### config.mk
export PLATFORM = ihp-sg13g2
export DESIGN_NAME = load_store_unit
export DESIGN_NICKNAME = d
export VERILOG_FILES = /design/src/rtl/toothless_pkg.sv /design/src/rtl/lsu_load_align.sv /design/src/rtl/load_store_unit.sv
export SDC_FILE = /design/constraint.sdc
export NUM_CORES = 1
export LEC_CHECK = 0
export BUFFER_PORTS_ARGS = -buffer_cell sg13g2_buf_2
export CORE_UTILIZATION = 52
export DETAILED_ROUTE_END_ITERATION = 6
export PLACE_DENSITY = 0.8
export SETUP_SLACK_MARGIN = 0.3
export SYNTH_ARGS = -nofsm -noshare
export SYNTH_HDL_FRONTEND = slang
export SYNTH_SLANG_ARGS = --single-unit
### constraint.sdc
create_clock -name clk -period 1.7 [get_ports clk]
set_clock_uncertainty 0.05 [all_clocks]
set_input_delay 0.34 -clock clk [delete_from_list [all_inputs] [get_ports clk]]
set_output_delay 0.34 -clock clk [all_outputs]
set_load 0.05 [all_outputs]
### src/rtl/toothless_pkg.sv
// Shared LSU/decoder definitions: FSM states, data-type encodings and the
// lane helpers that turn a (type, offset) pair into byte enables and
// replicated store data.
package toothless_pkg;

  typedef enum logic [1:0] {
    LSU_IDLE,
    LSU_WAIT_GNT,
    LSU_WAIT_RVALID
  } lsu_state_e;

  localparam logic [1:0] DATA_TYPE_BYTE = 2'b00;
  localparam logic [1:0] DATA_TYPE_HALF = 2'b01;
  localparam logic [1:0] DATA_TYPE_WORD = 2'b10;

  // Half-words must be 2-byte aligned, words 4-byte aligned; type 11 is a word.
  function automatic logic is_misaligned(input logic [1:0] dtype, input logic [1:0] offset);
    case (dtype)
      DATA_TYPE_BYTE: is_misaligned = 1'b0;
      DATA_TYPE_HALF: is_misaligned = offset[0];
      default:        is_misaligned = (offset != 2'b00);
    endcase
  endfunction

  function automatic logic [3:0] byte_enable(input logic [1:0] dtype, input logic [1:0] offset);
    case (dtype)
      DATA_TYPE_BYTE: byte_enable = 4'b0001 << offset;
      DATA_TYPE_HALF: byte_enable = 4'b0011 << {offset[1], 1'b0};
      default:        byte_enable = 4'b1111;
    endcase
  endfunction

  // Replicate the store operand into every lane so the memory picks the
  // right one purely from the byte enables.
  function automatic logic [31:0] replicate_wdata(input logic [1:0] dtype, input logic [31:0] wdata);
    case (dtype)
      DATA_TYPE_BYTE: replicate_wdata = {4{wdata[7:0]}};
      DATA_TYPE_HALF: replicate_wdata = {2{wdata[15:0]}};
      default:        replicate_wdata = wdata;
    endcase
  endfunction

endpackage

### src/rtl/lsu_load_align.sv
// Combinational load-data alignment: shifts the addressed bytes down to
// bit 0 and sign- or zero-extends sub-word loads.
module lsu_load_align
  import toothless_pkg::*;
#(
  parameter int DATA_WIDTH = 32
) (
  input  logic [DATA_WIDTH-1:0] i_rdata,
  input  logic [1:0]            i_offset,
  input  logic [1:0]            i_type,
  input  logic                  i_sign,
  output logic [DATA_WIDTH-1:0] o_result
);

  logic [DATA_WIDTH-1:0] w_shifted;

  assign w_shifted = i_rdata >> {i_offset, 3'b000};

  // Select and extend the addressed byte/half; words pass through (offset is 0).
  always_comb begin
    // NOTE: default assignment first so every path drives o_result and no latch is inferred.
    o_result = w_shifted;
    case (i_type)
      DATA_TYPE_BYTE: o_result = {{(DATA_WIDTH-8){i_sign & w_shifted[7]}}, w_shifted[7:0]};
      DATA_TYPE_HALF: o_result = {{(DATA_WIDTH-16){i_sign & w_shifted[15]}}, w_shifted[15:0]};
      default:        o_result = w_shifted;
    endcase
  end

endmodule

### src/rtl/load_store_unit.sv
// RV32I load/store unit: accepts one core access at a time, runs a
// req/gnt/rvalid transaction on the data port and returns extended load data.
module load_store_unit
  import toothless_pkg::*;
#(
  parameter int DATA_WIDTH = 32
) (
  input  logic                  clk,
  input  logic                  rst_n,
  input  logic                  data_req_i,
  input  logic                  data_we_i,
  input  logic [1:0]            data_type_i,
  input  logic                  data_sign_ext_i,
  input  logic [DATA_WIDTH-1:0] addr_i,
  input  logic [DATA_WIDTH-1:0] wdata_i,
  output logic                  busy_o,
  output logic                  rvalid_o,
  output logic [DATA_WIDTH-1:0] rdata_o,
  output logic                  err_o,
  output logic                  misaligned_o,
  output logic                  mem_req_o,
  input  logic                  mem_gnt_i,
  output logic [DATA_WIDTH-1:0] mem_addr_o,
  output logic                  mem_we_o,
  output logic [3:0]            mem_be_o,
  output logic [DATA_WIDTH-1:0] mem_wdata_o,
  input  logic                  mem_rvalid_i,
  input  logic [DATA_WIDTH-1:0] mem_rdata_i,
  input  logic                  mem_err_i
);

  lsu_state_e            r_state;
  logic [1:0]            r_offset;
  logic [1:0]            r_type;
  logic                  r_sign;
  logic                  w_misaligned;
  logic [DATA_WIDTH-1:0] w_load_data;

  assign w_misaligned = is_misaligned(data_type_i, addr_i[1:0]);

  lsu_load_align #(.DATA_WIDTH(DATA_WIDTH)) u_load_align (
    .i_rdata  (mem_rdata_i),
    .i_offset (r_offset),
    .i_type   (r_type),
    .i_sign   (r_sign),
    .o_result (w_load_data)
  );

  // Transaction FSM; every output is a register updated here.
  always_ff @(posedge clk) begin
    if (!rst_n) begin
      // NOTE: non-blocking assignments for all state so every register samples pre-edge values.
      r_state      <= LSU_IDLE;
      r_offset     <= '0;
      r_type       <= '0;
      r_sign       <= 1'b0;
      busy_o       <= 1'b0;
      rvalid_o     <= 1'b0;
      rdata_o      <= '0;
      err_o        <= 1'b0;
      misaligned_o <= 1'b0;
      mem_req_o    <= 1'b0;
      mem_addr_o   <= '0;
      mem_we_o     <= 1'b0;
      mem_be_o     <= '0;
      mem_wdata_o  <= '0;
    end else begin
      // Status outputs are single-cycle pulses unless re-asserted below.
      rvalid_o     <= 1'b0;
      err_o        <= 1'b0;
      misaligned_o <= 1'b0;
      case (r_state)
        LSU_IDLE: begin
          if (data_req_i) begin
            if (w_misaligned) begin
              misaligned_o <= 1'b1;
            end else begin
              r_state     <= LSU_WAIT_GNT;
              busy_o      <= 1'b1;
              mem_req_o   <= 1'b1;
              mem_addr_o  <= {addr_i[DATA_WIDTH-1:2], 2'b00};
              mem_we_o    <= data_we_i;
              // Loads read the whole word, so byte enables only qualify stores.
              mem_be_o    <= data_we_i ? byte_enable(data_type_i, addr_i[1:0]) : 4'b0000;
              mem_wdata_o <= replicate_wdata(data_type_i, wdata_i);
              r_offset    <= addr_i[1:0];
              r_type      <= data_type_i;
              r_sign      <= data_sign_ext_i;
            end
          end
        end
        LSU_WAIT_GNT: begin
          // A simultaneous rvalid is a protocol violation and is dropped.
          if (mem_gnt_i) begin
            mem_req_o <= 1'b0;
            r_state   <= LSU_WAIT_RVALID;
          end
        end
        LSU_WAIT_RVALID: begin
          if (mem_rvalid_i) begin
            r_state  <= LSU_IDLE;
            busy_o   <= 1'b0;
            rvalid_o <= 1'b1;
            if (mem_err_i) begin
              err_o   <= 1'b1;
              rdata_o <= '0;
            end else if (!mem_we_o) begin
              rdata_o <= w_load_data;
            end
          end
        end
        default: r_state <= LSU_IDLE;
      endcase
    end
  end

endmodule

Yosys cells after proc, flatten, opt, wreduce, memory -nomap -nowiden
Index checks and enable logic that the tools add are counted.

Bits in registers: 111. Bits of input ports: 106. Output and inout bits: 106.

Eq/ne operators: 9. Shift-type cells: 3. Mux-type cells: 21. Bitwise operators: 3. Reduce and logical (&&, ||, !) cells: 14.

Operators with widths (number): 32-bit one-hot mux with 2 select lines (2); 32-bit two-way mux (2); 32-bit by 5-bit right shift with 32-bit output (1); 3-bit AND reduction (4); 4-bit AND reduction (3); 2-bit two-way mux (4); 2-bit inequality test (second input constant) (4); 4-bit one-hot mux with 2 select lines (1); 1-bit two-way mux (7); 2-bit by 1-bit equality test with 1-bit output (second input constant) (3); 2-bit logical NOT (3); 1-bit one-hot mux with 2 select lines (3); 2-bit one-hot mux with 3 select lines (1); 2-bit nonzero test (3); 4-bit two-way mux (1); 1-bit by 2-bit left shift with 4-bit output (first input constant) (1); 2-bit by 2-bit left shift with 4-bit output (first input constant) (1); 1-bit bitwise AND (2); 2-bit equality test (second input constant) (1); 2-bit by 1-bit inequality test with 1-bit output (second input constant) (1); 2-bit AND reduction (1); 1-bit inverter (1).

Depth between registers and ports, before layout
Gate-level depths: netlist of the first run.

Depth in word-level cells: 5. Mapped depth: 9.

Modules after synthesis
A second synthesis of the first run with hierarchy kept.

Cell total of the unflattened synthesis: 685. Area, all modules: 11033.3 sq um.

By module, submodules not included: load_store_unit (times used 1, cells an instance 555, area each 9790.5 sq um, sequential area each 5437.8 sq um); lsu_load_align (times used 1, cells an instance 130, area each 1242.8 sq um, sequential area each 0.0 sq um).

Worst setup path after synthesis of the first run
No wires, ideal clock.

Path type: input-to-reg. Start: input addr_i[1]. End: register mem_addr_o[29]. Arrival time: 1.180 ns. Data required time: 1.533 ns. Slack: 0.354 ns. Stages on the path: 8. Cell sequence: buf_2 > o21ai_1 > nand4_1 > buf_1 > buf_4 > buf_2 > mux2_1 > and2_1.

Word-level cells in the longest chain between the ends: 4.

Ends and longest elaborated chain: start: declaration (line load_store_unit.sv:14) `input logic [DATA_WIDTH-1:0] addr_i,`; 2-bit nonzero test (line toothless_pkg.sv:21) `default: is_misaligned = (offset != 2'b00);`; 1-bit one-hot mux with 2 select lines (line toothless_pkg.sv:18) `case (dtype)`; 1-bit inverter (no source line); 3-bit AND reduction (no source line); end signal: assignment (line load_store_unit.sv:81) `mem_addr_o <= {addr_i[DATA_WIDTH-1:2], 2'b00};`; end: declaration (line load_store_unit.sv:23) `output logic [DATA_WIDTH-1:0] mem_addr_o,`.

No other way between the ends. A chain may end at the register's enable or synchronous reset.

Final worst setup path of the first run
Start: register r_state[0]. End: register mem_wdata_o[31].

Word-level cells in the longest chain between the ends: 2.

Ends and longest elaborated chain: start: declaration (line load_store_unit.sv:32) `lsu_state_e r_state;`; start signal: assignment (line load_store_unit.sv:53) `r_state <= LSU_IDLE;`; start signal: assignment (line load_store_unit.sv:78) `r_state <= LSU_WAIT_GNT;`; start signal: assignment (line load_store_unit.sv:96) `r_state <= LSU_WAIT_RVALID;`; 2-bit logical NOT (line load_store_unit.sv:72) `case (r_state)`; 3-bit AND reduction (no source line); end signal: assignment (line load_store_unit.sv:85) `mem_wdata_o <= replicate_wdata(data_type_i, wdata_i);`; end: declaration (line load_store_unit.sv:26) `output logic [DATA_WIDTH-1:0] mem_wdata_o,`.

No other way between the ends.

==> summary.txt, run 1 <==
CTS tree: done
Worst setup SP type: flip-flop
Pwr Density: 475 nW/µm²
Final GP Congestion: 0.570
# clock sinks: 111
clock transition at the registers of the reported paths: 0.03 ns
grt ovf: 0
Min-Delay Path Depth: 2
hpwl dp: 20.5 mm
via count: 5,146
chip height: 176 µm
crit share post-route: 0.761
most used routing layer: Metal2
#FFs+latches synth: 111
Worst R2R Path Depth: 8
Critical Path AT: 1.42 ns
Hold Crit Class: primary input to flip-flop
n_diodes: 0
Metal4 Track Usage GR: 0
Syn. warnings: 1
synthesized cell area: 10,300 µm²
Die ar.: 30,800 µm²
achievable frequency: 773 MHz
sequential fraction of the synthesis area: 0.529
GR Util Metal2: 0.276
syn_area_per_cell: 17.2 µm²
Final Hold Vio Count: 0
final setup margin: 0.406 ns
TritonCTS buffer count: 17
FILL cells: 903
Worst Tran Pin Value: 0.409 ns
pre-CTS setup slack: 0.122 ns
first-pass GRT wire length: 37.0 mm
I/O Buffers: 209
WL/cell: 25.7 µm
share of layout cells above drive strength 1: 0.256
Root Buffer: buf_8
final net count: 1,053
crit end category: flip-flop
CTS Buffer Depth: 2
max-fanout violation count: 1
Final min period: 1.29 ns
well-tap cell count: 0
WP data required: 1.82 ns
number of global-route vias before repair: 5,365
slew margin rel.: 0.837
worst vdd ir: 12,900 µV
Clock Latency Late Sink: 0.29 ns
register area: 5440 µm²
cell taking the most area after synthesis: dfrbpq_1
Vias per Instance: 5.44
ANT nets after route: 0
WL Metal3: 10.4 mm
Synth top area share: 0.529
Initial Utilization: 0.539
Final setup viols: 0
Die X: 176 µm
crit path kind: flip-flop to flip-flop
CP Max Fanout: 8
final WL: 24.3 mm
initial antenna violation count: 0
Area contributors post-synth: dfrbpq_1 (53%), mux2_1 (10%), a21oi_1 (7.6%)
largest net degree at the start of global routing: 17
row count: 36
First-pass DRT Iterations: 5
run status: finished, violations left
Layout area overhead: 33.7%
Max Cap Viol: 0
synth unique cells: 30
Lkg Pwr: 0.422 µW
GRT Util Overall: 0.106
final setup TNS: 0 ns
grt Metal3 use: 0.159
Core ar.: 19,100 µm²
I/O pin cnt: 212
Post-CTS Hold Fix Bufs: 0
Metal4 wire length: 619 µm
number of DRC markers in iteration 0: 269
Max H-tree Level: 4
failing checks: max-fanout violations
flop2flop setup slack: 0.41 ns
Remaining DRCs: 0
Max Slew Vio Count: 0
Top FF cell, synth: dfrbpq_1
RSZ-0062 raised after global routing: no
footprint of the multi-input gates: 4300 µm²
Metal2 WL: 13.4 mm
Gate Count Post-Synth: 597
## worst paths after layout
path | start | to
max | r_state[0] | mem_wdata_o[31]
max reg2reg | r_state[0] | mem_wdata_o[31]
min | mem_err_i | err_o
min reg2reg | r_state[1] | r_state[0]
## cell usage after synthesis (all sizes together) (2+ instances only)
library cell  number
dfrbpq           111
a21oi             86
nand2             58
mux2              57
buf               55
and2              50
nor2              43
o21ai             34
a22oi             26
nand2b            23
nor2b             17
a21o               8
inv                7
nand3              6
nor3               4
nand4              2
nor4               2
or4                2
## per-layer routing
layer,vias up,part of all wire
Metal3,143,0.43
Metal2,2303,0.55
Metal1,2698,-
Metal5,-,0.00037
Metal4,2,0.025
## cells in the final DEF (no fill, tap or decap)
cell type / Yosys / final
a21o_1: 8 / 8
a21oi_1: 86 / 86
a22oi_1: 26 / 26
and2_1: 50 / 50
buf_1: 38 / 56
buf_16: 0 / 16
buf_2: 9 / 217
buf_4: 5 / 2
buf_8: 3 / 1
dfrbpq_1: 111 / 111
inv_1: 7 / 8
mux2_1: 57 / 57
nand2_1: 58 / 58
nand2b_1: 23 / 23
nand3_1: 6 / 6
nand3b_1: 1 / 1
nand4_1: 2 / 2
nor2_1: 41 / 41
nor2_2: 2 / 2
nor2b_1: 16 / 15
nor2b_2: 1 / 2
nor3_1: 4 / 4
nor4_1: 1 / 1
nor4_2: 1 / 1
o21ai_1: 34 / 34
or2_1: 1 / 1
or3_2: 1 / 1
or4_1: 2 / 2
tiehi: 1 / 111
tielo: 1 / 2
xor2_1: 1 / 1
## per-stage QoR
stage               total power [µW]  hold slack, ns  instance area, µm²  instances   util
floorplan                       4200           0.200               11100        708      -
global placement                4420           0.210               13000        927  0.680
detailed placement              4440           0.219               13000        927  0.680
CTS                             6560           0.165               13700        945  0.720
global route                    6720           0.162               13800        946  0.721
finish                          6540           0.174               13800        946  0.721
## kinds of logic after synthesis
group / synth area share
AO/OA/AOI/OAI: 0.143
XOR/XNOR: 0.00141
buffers and inverters: 0.0524
flip-flops: 0.529
multiplexers: 0.101
other: 0.00141
AND/OR/NAND/NOR: 0.172
## repair_timing
item,in CTS,in global routing
resized for setup,0,6
setup buffers,0,1
setup endpoints to repair,0,57
## registers in the layout, summed over array words and instances, names as in the netlist
signal,count
misaligned_o,1
mem_we_o,1
r_offset,2
rdata_o,32
mem_req_o,1
rvalid_o,1
mem_be_o,4
err_o,1
mem_wdata_o,32
r_sign,1
mem_addr_o,30
r_state,2
busy_o,1
r_type,2
## critical path, stage by stage (launching register included)
cell	delay (ns)
dfrbpq_1	0.22
nor2b_2	0.10
nand4_1	0.15
buf_2	0.14
buf_2	0.12
buf_1	0.14
buf_1	0.13
nand2_1	0.05
a21oi_1	0.06
## layout make-up
cell class              instances  area share
flip-flops and latches        111       0.395
multi-input cells             422       0.312
repair buffers                275       0.175
clock buffers                  17      0.0545
inverters                       7     0.00277
tie cells                     113      0.0596
clock inverters                 1    0.000396
## where the power goes
part | switching [µW] | internal, µW
Combinational | 439 | 289
Clock | 704 | 1410
Sequential | 39.5 | 3660
Total | 1180 | 5360
Power figures use the tool's default switching activity.
==> run 2: changes to the inputs <==
- ABC_AREA: unset -> 1
- CORE_UTILIZATION: 52 -> 47
- PLACE_DENSITY: 0.8 -> 0.75
- clock period: 1.7 -> 1.1 ns (I/O delays scaled with it)
==> run 2 against run 1 <==
Net effect:
- the run ends with max-fanout violations, negative setup slack unresolved
- synthesized area up 2.6%
- combinational power rose to 3.1 times the previous value
- critical endpoint is now rdata_o[13]
- total power up 79%
- sequential share of layout area down 9.7 points
- setup slack worse by 0.43 ns
- sequential power up 60%
- clock power up 68%
- cell count up 30%
- cell area up 37%
- count of clock-buffer cells in the layout up 13
- largest cell class is now non-clock buffers
==> summary.txt, run 2 <==
CTS tree: done
max-fanout violation count: 1 (unchanged)
slowest stage delay, CP: 0.23 ns (about the same)
most frequent cells after synthesis: nand2_1 (142), a21oi_1 (122), dfrbpq_1 (111)
Vias per Instance: 5.47 (+0.47%)
Final min period: 1.12 ns (-0.172 ns)
Syn. warnings: 1 (unchanged)
chip height: 185 µm (+5.3%)
initial antenna violation count: 0 (unchanged)
well-tap cell count: 0 (unchanged)
TritonCTS buffer count: 17 (unchanged)
Post-CTS Hold Fix Bufs: 0 (unchanged)
ANT nets after route: 0 (unchanged)
Max H-tree Level: 4 (unchanged)
slew margin rel.: 0.903 (+0.0662)
Metal4 wire length: 1.97 mm (+220%)
grt ovf: 0 (unchanged)
#FFs+latches synth: 111 (unchanged)
First-pass DRT Iterations: 5 (unchanged)
sequential fraction of the synthesis area: 0.515 (-0.0136)
# clock sinks: 111 (unchanged)
CTS Buffer Depth: 2 (unchanged)
crit end category: flip-flop
Area contributors post-synth: dfrbpq_1 (52%), a21oi_1 (10%), nand2_1 (9.8%)
commonest non-fill, non-tap cell in the layout: buf_1
Initial Utilization: 0.480 (-0.0596)
syn_area_per_cell: 14.8 µm² (-14%)
number of global-route vias before repair: 6,229 (+16%)
Top FF cell, synth: dfrbpq_1
row count: 39 (+8.3%)
crit share post-route: 1.02 (+0.259)
I/O Buffers: 209 (unchanged)
clock transition at the registers of the reported paths: 0.03 ns (about the same)
Core ar.: 22,000 µm² (+15%)
I/O pin cnt: 212 (unchanged)
Max Slew Vio Count: 0 (unchanged)
Critical Path AT: 1.23 ns (-0.19 ns)
Root Buffer: buf_8
Final GP Congestion: 0.566 (-0.61%)
synthesized cell area: 10,600 µm² (+2.6%)
GRT Util Overall: 0.106 (+0.000238)
Synth top area share: 0.515 (-0.0136)
most frequent cells in the layout: buf_1 (156), buf_8 (142), buf_2 (121)
Final setup viols: 7 (+7)
critical path's slowest cell: dfrbpq_2
Max Cap Viol: 0 (unchanged)
pre-CTS setup slack: -0.0895 ns (-0.212 ns)
share of layout cells above drive strength 1: 0.420 (+0.164)
run status: finished, violations left
first-pass GRT wire length: 41.1 mm (+11%)
Hold Crit Class: primary input to flip-flop
Die ar.: 34,200 µm² (+11%)
failing checks: max-fanout violations, negative setup slack
biggest regs: mem_wdata_o x32, rdata_o x32, mem_addr_o x30
largest net degree at the start of global routing: 17 (unchanged)
hold_ws: 0.0487 ns (-0.125 ns)
Pwr Density: 622 nW/µm² (+31%)
final WL: 33.2 mm (+36%)
cell taking the most area after synthesis: dfrbpq_1
n_diodes: 0 (unchanged)
Clock Latency Late Sink: 0.30 ns (about the same)
final setup margin: -0.0220 ns (-0.428 ns)
synth unique cells: 28 (-6.7%)
Gate Count Post-Synth: 714 (+20%)
Metal2 WL: 18.4 mm (+37%)
Remaining DRCs: 0 (unchanged)
Worst setup SP type: flip-flop
WP data required: 1.21 ns (-0.61 ns)
number of DRC markers in iteration 0: 566 (+110%)
crit path kind: flip-flop to flip-flop
achievable frequency: 891 MHz (+15%)
via count: 6,744 (+31%)
final net count: 1,328 (+26%)
CP Max Fanout: 8 (unchanged)
most frequent cell after synthesis: nand2_1
CP cell instances: buf_1 > buf_8 > buf_4 > nand2_1 > o21ai_1 > o21ai_1 > nand2_1 > nand2_2 > a21oi_1
WL/cell: 26.9 µm (+4.6%)
RSZ-0062 raised after global routing: yes
Die X: 185 µm (+5.3%)
worst vdd ir: 30,400 µV (+140%)
Lkg Pwr: 0.448 µW (+6.2%)
WL Metal3: 12.9 mm (+24%)
Worst Tran Pin Value: 0.243 ns (-0.166 ns)
Layout area overhead: 78.7%
hpwl dp: 20.9 mm (+2.1%)
Final Hold Vio Count: 0 (unchanged)
[run 2: final timing paths]
kind	startpoint	end	slack [ns]	cells past startpoint
worst max register to register	r_offset[0]	rdata_o[13]	-0.02	9
worst max-delay path	r_offset[0]	rdata_o[13]	-0.02	9
worst min-delay path	mem_err_i	err_o	0.05	2
worst min register to register	mem_addr_o[8]	mem_addr_o[8]	0.25	2
[run 2: critical path: cells and delay by family, from the launching register on]
| kind | cells | cell delay [ns] |
|---|---|---|
| and+or+nand+nor | 3 | 0.18 |
| AOI/OAI and AO/OA | 3 | 0.23 |
| DFF | 1 | 0.23 |
| buffers and inverters | 3 | 0.31 |
[run 2: cell type report]
type | count | area, µm²
fillers | 669 | 3140
flip-flops and latches | 111 | 5630
clock inverters | 1 | 5.44
clock buffers | 30 | 844
tie cells | 113 | 820
repair buffers | 433 | 6670
inverters | 78 | 479
multi-input cells | 468 | 4420
[run 2: per-layer routing]
layer | track usage | share of wire | up-vias
Metal3 | 0.165 | 0.39 | 299
Metal1 | - | - | 3333
Metal4 | 0.00435 | 0.059 | 4
Metal5 | 0 | 0.00063 | -
Metal2 | 0.265 | 0.55 | 3108
[run 2: where the power goes]
part | switching, µW | internal [µW] | total, µW
Combinational | 1130 | 1130 | 2260
Sequential | 128 | 5800 | 5930
Clock | 1230 | 2310 | 3550
[run 2: repair_timing]
| item | CTS | global route |
|---|---|---|
| setup buffers | 45 | 51 |
| pin swaps | 34 | 39 |
| gates resized for setup | 220 | 287 |
| setup endpoints to repair | 213 | 214 |
| endpoints found under the hold margin | 0 | 0 |
[run 2: cell families (layout without fill, tap and decap cells)]
logic type	after synthesis	in the layout	share of synthesized area
AND/OR/NAND/NOR	236	236	0.178
AO/OA/AOI/OAI	228	228	0.197
buffers and inverters	133	542	0.101
flip-flops	111	111	0.515
multiplexers	4	4	0.00688
other	2	113	0.00138
[run 2: per-stage QoR]
step	util	setup TNS [ns]	power, µW	instance area [µm²]	std cells
floorplan	-	0	6820	11600	825
global placement	0.635	-2.39	7300	14000	1107
finish	0.857	-0.0831	11700	18900	1234
global route	0.857	-1.77	12100	18900	1234
CTS	0.747	0	11100	16400	1183
detailed placement	0.635	-2.94	7320	14000	1107
==> run 3: changes to the inputs <==
- CORE_MARGIN: unset -> 20
==> run 3 against run 2 <==
Net effect:
- the run still ends with max-fanout violations, negative setup slack unresolved
- sequential share of layout area up 1.3 points
- total power down 1.8%
- cell area down 4.2%
- cell count up 1.1%
- wire length down 2.2%
- die area up 5.5%
- flip-flop and latch count unchanged
- clock power about the same
- non-clock buffer count up 12
- largest cell class unchanged
==> summary.txt, run 3 (synthesis results as in run 2) <==
run status: finished, violations left
failing checks: max-fanout violations, negative setup slack
biggest regs: mem_wdata_o x32, rdata_o x32, mem_addr_o x30
crit path kind: flip-flop to flip-flop
GRT Util Overall: 0.110 (+0.00408)
worst vdd ir: 21,100 µV (-31%)
CTS Buffer Depth: 2 (unchanged)
max-fanout violation count: 1 (unchanged)
Remaining DRCs: 0 (unchanged)
n_diodes: 0 (unchanged)
WL Metal3: 12.7 mm (-1.0%)
WP data required: 1.22 ns (about the same)
most frequent cells in the layout: buf_1 (164), buf_2 (141), buf_8 (134)
flop2flop setup slack: -0.08 ns (-0.05 ns)
chip height: 190 µm (+2.7%)
Final Hold Vio Count: 0 (unchanged)
Vias per Instance: 5.38 (-1.5%)
RSZ-0062 raised after global routing: yes
Min-Delay Path Depth: 3 (+1)
Critical Path AT: 1.30 ns (+0.07 ns)
slowest stage delay, CP: 0.19 ns (-0.04 ns)
CP cell instances: nor2_2 > inv_2 > nor2_2 > nand2_2 > buf_8 > buf_2 > buf_8 > o21ai_1 > a21oi_1
Max Slew Vio Count: 0 (unchanged)
I/O pin cnt: 212 (unchanged)
number of global-route vias before repair: 6,444 (+3.5%)
CP delay by family, top: buffers and inverters
first-pass GRT wire length: 44.7 mm (+8.8%)
Lkg Pwr: 0.430 µW (-4.1%)
TritonCTS buffer count: 17 (unchanged)
final net count: 1,340 (+0.90%)
hpwl dp: 21.9 mm (+4.5%)
hold_ws: 0.0754 ns (+0.0267 ns)
end of the worst register-to-register path: mem_addr_o[29]
Max Cap Viol: 0 (unchanged)
RR Startpoint: r_state[1]
well-tap cell count: 0 (unchanged)
Worst R2R Path Depth: 9 (unchanged)
Metal4 wire length: 2.06 mm (+4.9%)
Buf+Inv Stages, Crit Path: 4 (+1)
Layout area overhead: 71.3%
row count: 38 (-2.6%)
crit end category: flip-flop
Final setup viols: 43 (+36)
final setup margin: -0.0767 ns (-0.0547 ns)
achievable frequency: 850 MHz (-4.6%)
Root Buffer: buf_8
initial antenna violation count: 0 (unchanged)
Core ar.: 21,400 µm² (-2.6%)
HP Start: addr_i[24]
Clock Latency Late Sink: 0.30 ns (about the same)
Worst setup SP type: flip-flop
Final min period: 1.18 ns (+0.0547 ns)
via count: 6,715 (-0.43%)
Metal2 WL: 17.7 mm (-3.7%)
Die ar.: 36,000 µm² (+5.5%)
Initial Utilization: 0.492 (+0.0126)
crit share post-route: 1.07 (+0.0497)
number of DRC markers in iteration 0: 467 (-17%)
critical path's slowest cell: dfrbpq_2
final setup TNS: -0.923 ns (-0.840 ns)
Cells after DPL: 1,114 (+0.63%)
share of layout cells above drive strength 1: 0.390 (-0.0300)
WHS Endpoint: mem_addr_o[24]
Pwr Density: 637 nW/µm² (+2.5%)
largest net degree at the start of global routing: 17 (unchanged)
Hold Crit Class: primary input to flip-flop
slew margin rel.: 0.922 (+0.0187)
clock transition at the registers of the reported paths: 0.03 ns (about the same)
WL/cell: 26.0 µm (-3.2%)
Finished Layout Cells: 1,247 (+1.1%)
Max H-tree Level: 4 (unchanged)
I/O Buffers: 209 (unchanged)
CP Max Fanout: 8 (unchanged)
FILL cells: 710 (+6.1%)
grt ovf: 0 (unchanged)
First-pass DRT Iterations: 5 (unchanged)
CTS tree: done
commonest non-fill, non-tap cell in the layout: buf_1
Worst Tran Pin Value: 0.196 ns (-0.0469 ns)
final WL: 32.5 mm (-2.2%)
# clock sinks: 111 (unchanged)
ANT nets after route: 0 (unchanged)
Die X: 190 µm (+2.7%)
Final GP Congestion: 0.574 (+1.4%)
-- run 3: cell count changes in the layout (fill, tap and decap cells not counted), sizes merged --
cell / delta
buf: +13
-- run 3: how the worst max path moves through the flow --
stage,slack (ns),startpoint,depth (start not counted),to
after floorplan,0.09,data_type_i[0],10,mem_wdata_o[16]
after global placement,-0.06,addr_i[0],10,r_type[1]
after detailed placement,-0.20,addr_i[0],11,mem_wdata_o[13]
after CTS,0.03,r_state[0],10,mem_wdata_o[13]
after global routing,-0.13,r_state[1],8,rdata_o[17]
final,-0.08,r_state[1],9,mem_addr_o[29]
-- run 3: metal layers --
metal,global-route usage,share of wire
Metal5,0,0
Metal2,0.296,0.54
Metal3,0.156,0.39
Metal4,0.00507,0.063
-- run 3: power breakdown --
part,switching (µW),internal (µW)
Sequential,119,5800
Clock,1210,2320
Combinational,1090,982
Total,2420,9100
-- run 3: through the flow --
| step | total power (µW) | utilization | setup WS, ns | instance area, µm² |
|---|---|---|---|---|
| after floorplan | 6820 | - | 0.0859 | 11600 |
| after global placement | 7330 | 0.657 | -0.0584 | 14100 |
| after detailed placement | 7360 | 0.657 | -0.201 | 14100 |
| after CTS | 11300 | 0.807 | 0.0349 | 17300 |
| after global routing | 11900 | 0.843 | -0.128 | 18100 |
| final | 11500 | 0.843 | -0.0767 | 18100 |
-- run 3: worst register-to-register path, delay by kind of cell, from the launching register on --
kind / cells / stage delay [ns]
AO/OA/AOI/OAI: 2 / 0.21
flip-flops: 1 / 0.19
buffers and inverters: 4 / 0.38
AND/OR/NAND/NOR: 3 / 0.23
-- run 3: layout make-up --
class	count	area [µm²]	area share
Timing Repair Buffer	445	6060	0.335
Inverter	78	463	0.0256
Tie cell	113	820	0.0454
Sequential cell	111	5630	0.311
Clock inverter	1	5.44	0.000301
Clock buffer	31	851	0.0471
Multi-Input combinational cell	468	4250	0.235
-- run 3: timing repair --
action,CTS,global route
setup endpoints to repair,212,214
setup buffers,62,39
hold buffers,0,0
pin swaps,29,27
resized for setup,333,88
